### src/rtl/cache_req_scheduler.sv
// L1 front-end: round-robin request arbiter that sequences tag lookup, line fill and replacement update.
// Latency: accept -> response in 3 cycles on hit, 4 on miss, plus one per lk_ack/fill_ack wait cycle.
// Backpressure: one request in flight; rq_ready only in IDLE; lk/fill held until acked; no response stall.
module cache_req_scheduler #(
    parameter int I_SIZE = 64,
    parameter int D_SIZE = 6,
    parameter int C_SIZE = 14,
    parameter int A_SIZE = 8,
    localparam int WAY_BITS   = $clog2(A_SIZE),
    localparam int INDEX_BITS = C_SIZE - WAY_BITS - D_SIZE,
    localparam int TAG_BITS   = I_SIZE - INDEX_BITS - D_SIZE
) (
    input  logic                  clk,
    input  logic                  rst_n,
    input  logic [1:0]            rq_valid,
    input  logic [I_SIZE-1:0]     rq_addr0,
    input  logic [I_SIZE-1:0]     rq_addr1,
    output logic [1:0]            rq_ready,
    output logic [1:0]            rsp_valid,
    output logic                  rsp_hit,
    output logic [WAY_BITS-1:0]   rsp_way,
    output logic [D_SIZE-1:0]     rsp_byte_sel,
    output logic                  lk_req,
    output logic [TAG_BITS-1:0]   lk_tag,
    output logic [INDEX_BITS-1:0] lk_index,
    input  logic                  lk_ack,
    input  logic                  lk_hit,
    input  logic [WAY_BITS-1:0]   lk_way,
    output logic                  fill_req,
    input  logic                  fill_ack,
    output logic                  upd_valid,
    output logic [INDEX_BITS-1:0] upd_index,
    output logic [WAY_BITS-1:0]   upd_way,
    output logic [31:0]           hit_count,
    output logic [31:0]           miss_count
);

    typedef enum logic [2:0] {IDLE, LOOKUP, FILL, UPDATE, RESP} state_t;

    state_t                state;
    logic                  run;
    logic                  last_grant;
    logic                  gnt_id;
    logic                  gnt;
    logic                  hit_q;
    logic [WAY_BITS-1:0]   way_q;
    logic [I_SIZE-1:0]     addr_q;

    // When both request, the one not served last wins; otherwise the lone requester wins.
    always_comb begin
        gnt = rq_valid[1];
        if (rq_valid == 2'b11) begin
            gnt = ~last_grant;
        end
    end

    // run keeps rq_ready low while reset is held and for the first cycle after release.
    assign rq_ready  = (run && state == IDLE && rq_valid != 2'b00) ? (gnt ? 2'b10 : 2'b01) : 2'b00;
    assign lk_tag    = addr_q[I_SIZE-1 -: TAG_BITS];
    assign lk_index  = addr_q[D_SIZE +: INDEX_BITS];
    assign upd_index = addr_q[D_SIZE +: INDEX_BITS];
    assign upd_way   = way_q;

    always_ff @(posedge clk or negedge rst_n) begin
        if (!rst_n) begin
            state        <= IDLE;
            run          <= 1'b0;
            last_grant   <= 1'b1;
            gnt_id       <= 1'b0;
            hit_q        <= 1'b0;
            way_q        <= '0;
            addr_q       <= '0;
            lk_req       <= 1'b0;
            fill_req     <= 1'b0;
            upd_valid    <= 1'b0;
            rsp_valid    <= 2'b00;
            rsp_hit      <= 1'b0;
            rsp_way      <= '0;
            rsp_byte_sel <= '0;
            hit_count    <= '0;
            miss_count   <= '0;
        end else begin
            run <= 1'b1;
            case (state)
                IDLE: begin
                    if (rq_ready != 2'b00) begin
                        gnt_id     <= gnt;
                        last_grant <= gnt;
                        addr_q     <= gnt ? rq_addr1 : rq_addr0;
                        lk_req     <= 1'b1;
                        state      <= LOOKUP;
                    end
                end
                LOOKUP: begin
                    if (lk_ack) begin
                        hit_q  <= lk_hit;
                        way_q  <= lk_way;
                        lk_req <= 1'b0;
                        if (lk_hit) begin
                            if (hit_count != 32'hFFFF_FFFF) hit_count <= hit_count + 32'd1;
                            upd_valid <= 1'b1;
                            state     <= UPDATE;
                        end else begin
                            if (miss_count != 32'hFFFF_FFFF) miss_count <= miss_count + 32'd1;
                            fill_req <= 1'b1;
                            state    <= FILL;
                        end
                    end
                end
                FILL: begin
                    if (fill_ack) begin
                        fill_req  <= 1'b0;
                        upd_valid <= 1'b1;
                        state     <= UPDATE;
                    end
                end
                UPDATE: begin
                    upd_valid    <= 1'b0;
                    rsp_valid    <= gnt_id ? 2'b10 : 2'b01;
                    rsp_hit      <= hit_q;
                    rsp_way      <= way_q;
                    rsp_byte_sel <= addr_q[D_SIZE-1:0];
                    state        <= RESP;
                end
                RESP: begin
                    rsp_valid    <= 2'b00;
                    rsp_hit      <= 1'b0;
                    rsp_way      <= '0;
                    rsp_byte_sel <= '0;
                    state        <= IDLE;
                end
                default: state <= IDLE;
            endcase
        end
    end

endmodule
### config.mk
export PLATFORM = ihp-sg13g2
export DESIGN_NAME = cache_req_scheduler
export DESIGN_NICKNAME = d
export VERILOG_FILES = /design/src/rtl/cache_req_scheduler.sv
export SDC_FILE = /design/constraint.sdc
export NUM_CORES = 1
export LEC_CHECK = 0
export ABC_AREA = 1
export BUFFER_PORTS_ARGS = -buffer_cell sg13g2_buf_4
export CORE_ASPECT_RATIO = 0.5
export CORE_MARGIN = 20
export CORE_UTILIZATION = 41
export DETAILED_ROUTE_END_ITERATION = 16
export PLACE_DENSITY = 0.66
export SLEW_MARGIN = 20
export SYNTH_ARGS = -nofsm -noshare
export SYNTH_HDL_FRONTEND = slang
export SYNTH_SLANG_ARGS = --single-unit
### constraint.sdc
create_clock -name clk -period 3.7 [get_ports clk]
set_input_delay 0.74 -clock clk [delete_from_list [all_inputs] [get_ports clk]]
set_output_delay 0.74 -clock clk [all_outputs]
set_load 0.005 [all_outputs]
==> flow_summary.toml, run 1 <==
[min_path]
min_from = "addr_q[1]"
hold_path_depth = 2
min_to = "rsp_byte_sel[1]"
worst_hold_path_type = "flop to flop"

[run]
max-cap-violations = 0

[power_and_ir_drop]
p_int_mw = 4.96
p_leak_nw = 990
p_clk_frac = 0.292
powerDensity_nw_per_um2 = 331
netSwitchingPower_mw = 1.40
worst_ir_drop_vdd_mv = 19.2
p_comb_frac = 0.217
p_seq_frac = 0.491
swShare = 0.220

[setup_path]
cp_max_fo = 8
worst_r2r_endpoint = "hit_count[0]"
worstSetupPathType = "flop to flop"
rr_startpoint = "hit_count[0]"
start_kind = "flop"
r2r_slack_ns = 0.46
arrival_ns = 3.47
cp_data_required_time_ns = 3.93
rr_worst_depth = 15
cp-end-kind = "flop"

[status]
outcome = "complete, but fails checks"
violations = "fanout limit"

[finish]
drive_above_1_share = 0.312
area_growth_pct = 37.2
num-nets-final = 1342
antenna_cells = 0

[global_routing]
overflow = 0
grt_max_degree = 17
antenna_found_initial = 0
grt_pass1_vias = 7005
grt_pass1_wl_um = 51600
grt_usage = 0.0872

[yosys]
synth_flop_cell = "dfrbpq_1"
netlist_area_um2 = 14000
synth_commonest_cells = "nand2_1, dfrbpq_1, buf_1, nand3_1, o21ai_1"
syn_inst = 897
avgSynthCellArea_um2 = 15.6
synth_area_leaders = "dfrbpq_1, nand2_1, nand3_1"
yosysMostFrequentCell = "nand2_1"
synth_cell_type_count = 27
ys_seq_area_frac = 0.535
synth_top_area_cell = "dfrbpq_1"
synth_top_area_frac = 0.535
synth.net_count = 1035
synth_warnings = 1
synth-seq-cells = 153

[floorplan]
io_pins = 285
start_util = 0.430
std_cell_rows = 33
coreArea_um2 = 32600
die_w_um = 301
die-area_um2 = 51500
fp.dieH_um = 171
well_tap_count = 0

[sta]
setup_viol = 0
slew_headroom = 0.792
grt_setup_unrepaired = "false"
layout_min_cycle_time_ns = 3.24
hold_violations = 0
min_period_over_period = 0.876
max_freq_mhz = 309
drv_fanout = 1
worst_slew_pin_slew_ns = 0.522
finalMaxSlewViolations = 0
setup_tns_ns = 0
hold_slack_ns = 0.291
finClkSkew_ns = 0.00729

[cts]
cts_max_level = 5
clock_latency_ns = 0.37
numCtsBuffers = 49
post-cts-setup-buffer-count = 0
cts_tree = "built"
root_buffer = "buf_8"
cts_sinks = 153
cts_resized = 0
clock_path_buffers = 3
clkTransAtPathRegs_ns = 0.02
holdBufCountCts = 0

[drt]
dr.pass1.iters = 4
route.metal3.wl_um = 11800
wirelength_um = 34300
antenna_left = 0
via_per_inst = 5.55
drt_iter0_drc = 299
drc_errors = 0
wl_metal4_um = 680
wl_metal2_um = 21800
vias = 6714
wl_per_cell_um = 28.3

[placed_design]
port_buffers = 284
dp_hpwl_um = 28300
gp_congestion = 0.496
cell usage in the layout, fill, tap and decap left out, types with 2 or more instances in the layout:
cell      netlist  layout
a21o_1          3       3
a21oi_1        11      11
buf_1          87      69
buf_16          4      16
buf_2           1       3
buf_4           3     284
buf_8           5      33
dfrbpq_1      153     153
inv_1          63      70
nand2_1       257     257
nand2_2        27      27
nand2b_1        7       7
nand3_1        78      78
nand4_1        11      11
nor2_1         25      25
nor2_2          2       2
nor2b_1        12      12
nor3_1          8       8
nor3_2         11      11
o21ai_1        74      74
xnor2_1        41      41
xor2_1          9       9
worst max-delay path, cell delays in order (launching register included):
cell and delay [ns]:
dfrbpq_1 0.24, nand3_1 0.18, nor3_2 0.13, nand4_1 0.22
nor3_2 0.15, nand4_1 0.22, nor3_2 0.16, nand4_1 0.24
nor3_2 0.17, nand4_1 0.19, nor3_2 0.18, nand3_1 0.33
nand2_1 0.23, buf_2 0.17, buf_1 0.18, xnor2_1 0.12
cell families (layout without fill, tap and decap cells):
group | Yosys count | after routing | share of synthesized area
buffers and inverters | 164 | 476 | 0.0951
AO/OA/AOI/OAI | 88 | 88 | 0.0577
other | 1 | 1 | 0.000518
AND/OR/NAND/NOR | 441 | 441 | 0.260
XOR/XNOR | 50 | 50 | 0.0518
flip-flops | 153 | 153 | 0.535
final cells by class:
cell class / count / area, um^2
Fill cell: 1726 / 13300
Sequential cell: 153 / 7500
Multi-Input combinational cell: 579 / 5180
Tie cell: 1 / 7.26
Clock inverter: 7 / 38.1
Timing Repair Buffer: 356 / 4650
Clock buffer: 49 / 1500
Inverter: 64 / 350
worst max-delay path by stage:
stage,from,endpoint,slack (ns),cells past startpoint
global placement,hit_count[0],hit_count[3],0.63,16
global route,hit_count[0],hit_count[8],0.06,16
CTS,hit_count[0],hit_count[8],0.45,16
finish,hit_count[0],hit_count[0],0.46,15
detailed placement,hit_count[0],hit_count[8],0.50,16
floorplan,miss_count[1],miss_count[0],1.25,17
per-stage QoR:
stage | instance area [um^2] | utilization | setup WS (ns) | power (mW) | cells
2_1_floorplan | 14000 | - | 1.25 | 3.77 | 897
3_3_place_gp | 17700 | 0.543 | 0.629 | 4.51 | 1153
3_5_place_dp | 17700 | 0.543 | 0.496 | 4.54 | 1153
4_1_cts | 19200 | 0.590 | 0.451 | 6.41 | 1209
5_1_grt | 19200 | 0.590 | 0.0595 | 6.64 | 1209
6_report | 19200 | 0.590 | 0.459 | 6.36 | 1209
power groups by stage:
stage,Sequential [mW],Clock (mW),Combinational [mW]
2_1_floorplan,3.06,0,0.708
6_report,3.12,1.86,1.38
5_1_grt,3.16,1.96,1.52
4_1_cts,3.13,1.88,1.40
3_3_place_gp,3.13,0,1.38
3_5_place_dp,3.14,0,1.39
per-layer routing:
metal	track usage	vias up	part of all wire
Metal5	0	-	0
Metal1	-	3544	-
Metal4	0.000510	0	0.020
Metal2	0.254	3082	0.64
Metal3	0.111	88	0.34
registers in the layout, indices dropped and copies added, names as in the netlist, 2 cells and up:
signal,count
rsp_byte_sel,6
miss_count,32
rsp_way,3
upd_way,3
state,3
addr_q,64
hit_count,32
rsp_valid,2
Note: power is estimated with default switching activity, not from simulation.
==> run 2, diff against run 1 <==
==> constraint.sdc (replaced) <==
create_clock -name clk -period 3.7 [get_ports clk]
set_input_delay 0.37 -clock clk [delete_from_list [all_inputs] [get_ports clk]]
set_output_delay 0.37 -clock clk [all_outputs]
set_load 0.005 [all_outputs]
==> run 2 against run 1 <==
Effect of this change:
- the flow still finishes with violations (fanout limit)
- combinational power is essentially flat
- fmax rose by 1.8%
- critical endpoint is now miss_count[16]
- power increased by 0.14%
==> flow_summary.toml, run 2 (synthesized netlist as in run 1, its figures left out) <==
[sta]
layout_min_cycle_time_ns = 3.18
grt_setup_unrepaired = "false"
worst_slew_pin_slew_ns = 0.431
setup_tns_ns = 0
finClkSkew_ns = 0.00547
slew_headroom = 0.828
hold_violations = 0
finalMaxSlewViolations = 0
drv_fanout = 1
hold_slack_ns = 0.176
setup_slack_ns = 0.515
max_freq_mhz = 314
min_period_over_period = 0.861
setup_viol = 0

[finish]
antenna_cells = 0
area_growth_pct = 37.2
finalInstanceArea_um2 = 19200
reg_top3 = "addr_q: 64 flops, hit_count: 32 flops, miss_count: 32 flops"
final_cell_mix = "buf_4, nand2_1, dfrbpq_1, nand3_1, o21ai_1"
n_fill_cell = 1712
largest_register = "addr_q"
num-nets-final = 1343
final_common_cell = "buf_4"
fin_cells = 1210
drive_above_1_share = 0.309
finish.utilization = 0.590
largest_register_ffs = 64

[power_and_ir_drop]
power.total_mw = 6.37
worst_ir_drop_vdd_mv = 4.08
powerDensity_nw_per_um2 = 331
p_leak_nw = 995

[cts]
numCtsBuffers = 49
clock_latency_ns = 0.36
clock_path_buffers = 3
root_buffer = "buf_8"
cts_resized = 0
cts_tree = "built"
holdBufCountCts = 0
cts_sinks = 153
cts_max_level = 5
clkTransAtPathRegs_ns = 0.03
post-cts-setup-buffer-count = 0

[setup_path]
worstSetupPathType = "flop to flop"
start_kind = "flop"
arrival_ns = 3.42
cp-end-kind = "flop"
cp_max_fo = 8
cp_data_required_time_ns = 3.93

[placed_design]
dp_hpwl_um = 28200
place_ws_ns = 0.532
dp_cells = 1154
port_buffers = 284
post_dp_cell_area_um2 = 17700
gp_congestion = 0.502

[global_routing]
grt_usage = 0.0861
grt_pass1_wl_um = 50900
antenna_found_initial = 0
overflow = 0
grt_pass1_vias = 6861
grt_max_degree = 17

[status]
violations = "fanout limit"
outcome = "complete, but fails checks"

[drt]
dr.pass1.iters = 4
via_per_inst = 5.52
drc_errors = 0
drt_iter0_drc = 314
wirelength_um = 33900
antenna_left = 0
wl_per_cell_um = 28.1
vias = 6679

[floorplan]
well_tap_count = 0
start_util = 0.430
fp.dieH_um = 171
io_pins = 285
coreArea_um2 = 32600
die-area_um2 = 51500
die_w_um = 301
std_cell_rows = 33

[min_path]
worst_hold_path_type = "input pin to flop"

[run]
max-cap-violations = 0
## run 2: final timing paths
| kind | from | to | slack (ns) | depth (start not counted) |
|---|---|---|---|---|
| min in group asynchronous | rst_n | addr_q[38] | 0.38 | 2 |
| max in group asynchronous | rst_n | hit_count[2] | 2.52 | 5 |
| worst max-delay path | miss_count[1] | miss_count[16] | 0.52 | 18 |
| worst min register to register | rsp_byte_sel[1] | rsp_byte_sel[1] | 0.29 | 2 |
| worst max register to register | miss_count[1] | miss_count[16] | 0.52 | 18 |
| worst min-delay path | lk_way[1] | upd_way[1] | 0.18 | 3 |
## run 2: worst max-delay path, stage by stage (launching register included)
cell and delay [ns]:
dfrbpq_1 0.23, nand2_2 0.10, nor3_2 0.13, nand4_1 0.23, nor3_2 0.16, nand4_1 0.24, nor3_2 0.22, nand4_1 0.26
nor3_2 0.17, nand4_1 0.24, nor3_2 0.20, nand2_2 0.09, nor2_2 0.10, nand2_2 0.06, nand2_2 0.07, buf_1 0.19
buf_1 0.23, nand2_2 0.07, o21ai_1 0.05
## run 2: where the power goes
part | internal [mW] | switching (mW) | total, mW
clock network | 1.29 | 0.575 | 1.86
registers | 2.92 | 0.201 | 3.12
logic | 0.750 | 0.633 | 1.38
total | 4.96 | 1.41 | 6.37
## run 2: area by class of cell
type                            instances  area, um^2  share of cell area
Inverter                               64         350              0.0182
Multi-Input combinational cell        579        5180               0.269
Clock buffer                           49        1500              0.0782
Clock inverter                          7        38.1             0.00198
Tie cell                                1        7.26            0.000377
Sequential cell                       153        7500               0.390
Timing Repair Buffer                  357        4650               0.242
## run 2: metal layers
layer,wire (um),GRT usage,vias to the layer above
Metal3,11700,0.110,103
Metal4,685,0,0
Metal2,21500,0.250,3027
Metal5,0,0,-
Metal1,-,-,3549
==> run 3, diff against run 2 <==
Settings changed: BUFFER_PORTS_ARGS -buffer_cell sg13g2_buf_4 to default, DONT_BUFFER_PORTS from default to 1, PLACE_DENSITY 0.66 to 0.56.
==> run 3 against run 2 <==
Effect of this change:
- the flow still finishes with violations (fanout limit)
- largest cell class unchanged
- die area did not move
- highest routed layer unchanged
- clock-buffer cell count did not move
- first-iteration DRC count down 22%
==> flow_summary.toml, run 3 (synthesized netlist as in run 1, its figures left out) <==
[cts]
cts_max_level = 5
clock_latency_ns = 0.36
root_buffer = "buf_8"
cts_tree = "built"
post-cts-setup-buffer-count = 0
numCtsBuffers = 49
holdBufCountCts = 0
cts_sinks = 153
clock_path_buffers = 3
clkTransAtPathRegs_ns = 0.02
cts_resized = 0

[floorplan]
coreArea_um2 = 32600
die_w_um = 301
std_cell_rows = 33
well_tap_count = 0
io_pins = 285
start_util = 0.430
die-area_um2 = 51500
fp.dieH_um = 171

[global_routing]
overflow = 0
grt_pass1_wl_um = 43300
antenna_found_initial = 0
grt_max_degree = 154
grt_usage = 0.0742
grt_pass1_vias = 5722

[sta]
setup_viol = 0
hold_violations = 0
setup_slack_ns = 0.516
finalMaxSlewViolations = 0
max_freq_mhz = 314
hold_slack_ns = 0.110
grt_setup_unrepaired = "false"
slew_headroom = 0.826
setup_tns_ns = 0
layout_min_cycle_time_ns = 3.18
finClkSkew_ns = 0.00571
drv_fanout = 1
worst_slew_pin_slew_ns = 0.435
min_period_over_period = 0.860

[finish]
final_common_cell = "nand2_1"
fin_cells = 902
final_cell_mix = "nand2_1, dfrbpq_1, nand3_1, o21ai_1, inv_1"
finish.utilization = 0.459
drive_above_1_share = 0.102
largest_register_ffs = 64
finalInstanceArea_um2 = 14900
num-nets-final = 1035
area_growth_pct = 6.55
antenna_cells = 0
reg_top3 = "addr_q: 64 flops, hit_count: 32 flops, miss_count: 32 flops"
largest_register = "addr_q"

[power_and_ir_drop]
power.total_mw = 5.72
powerDensity_nw_per_um2 = 383
worst_ir_drop_vdd_mv = 4.91
p_leak_nw = 1190

[drt]
vias = 5611
wirelength_um = 29400
via_per_inst = 6.22
antenna_left = 0
dr.pass1.iters = 5
drc_errors = 0
wl_per_cell_um = 32.6
drt_iter0_drc = 244

[placed_design]
dp_cells = 846
port_buffers = 0
place_ws_ns = 0.513
gp_congestion = 0.490
post_dp_cell_area_um2 = 13400
dp_hpwl_um = 23000

[setup_path]
worstSetupPathType = "flop to flop"
crit_path_max_incr_delay_ns = 0.33
arrival_ns = 3.42
cp_data_required_time_ns = 3.94
crit_top_cell = "nor3_2"
critPathSlowestCell = "nand3_1"
cp_max_fo = 8
start_kind = "flop"
cp-end-kind = "flop"
path_cells = "nand3_1 -> nor3_2 -> nand4_1 -> nor3_2 -> nand4_1 -> nor3_2 -> nand4_1 -> nor3_2 -> nand4_1 -> nor3_2 -> nand3_1 -> nand2_1 -> buf_2 -> buf_2 -> nand2_1 -> o21ai_1"

[status]
violations = "fanout limit"
outcome = "complete, but fails checks"

[min_path]
worst_hold_path_type = "input pin to flop"

[run]
max-cap-violations = 0
## run 3: path summary, 6_finish.rpt
kind	startpoint	endpoint	slack, ns	cells past startpoint
min in group asynchronous	rst_n	miss_count[18]	0.12	0
hold reg to reg	addr_q[0]	rsp_byte_sel[0]	0.29	2
setup reg to reg	hit_count[0]	hit_count[2]	0.52	16
hold / removal	lk_way[1]	upd_way[1]	0.11	2
max in group asynchronous	rst_n	addr_q[39]	3.43	0
setup / recovery	hit_count[0]	hit_count[2]	0.52	16
## run 3: metal layers
metal | global-route usage | wire length (um) | vias up
Metal1 | - | - | 2931
Metal2 | 0.211 | 18500 | 2599
Metal3 | 0.0974 | 10300 | 81
Metal4 | 0.00128 | 651 | 0
Metal5 | 0 | 0 | -
## run 3: critical path, delay by kind of cell, from the launching register on
family | cells | cell delay, ns
and+or+nand+nor | 13 | 2.49
DFF | 1 | 0.24
buffers and inverters | 2 | 0.29
AOI/OAI and AO/OA | 1 | 0.04
## run 3: area by class of cell
class,count,area [um^2]
Tie cell,1,7.26
Sequential cell,153,7500
Clock buffer,49,1500
Clock inverter,7,38.1
Inverter,64,350
Timing Repair Buffer,49,359
Fill cell,1894,17600
Multi-Input combinational cell,579,5180
## run 3: report_power, final
part | total, mW | switching (mW) | internal [mW]
combinational | 0.655 | 0.382 | 0.273
clock | 1.85 | 0.562 | 1.29
sequential | 3.22 | 0.295 | 2.92
total | 5.72 | 1.24 | 4.48
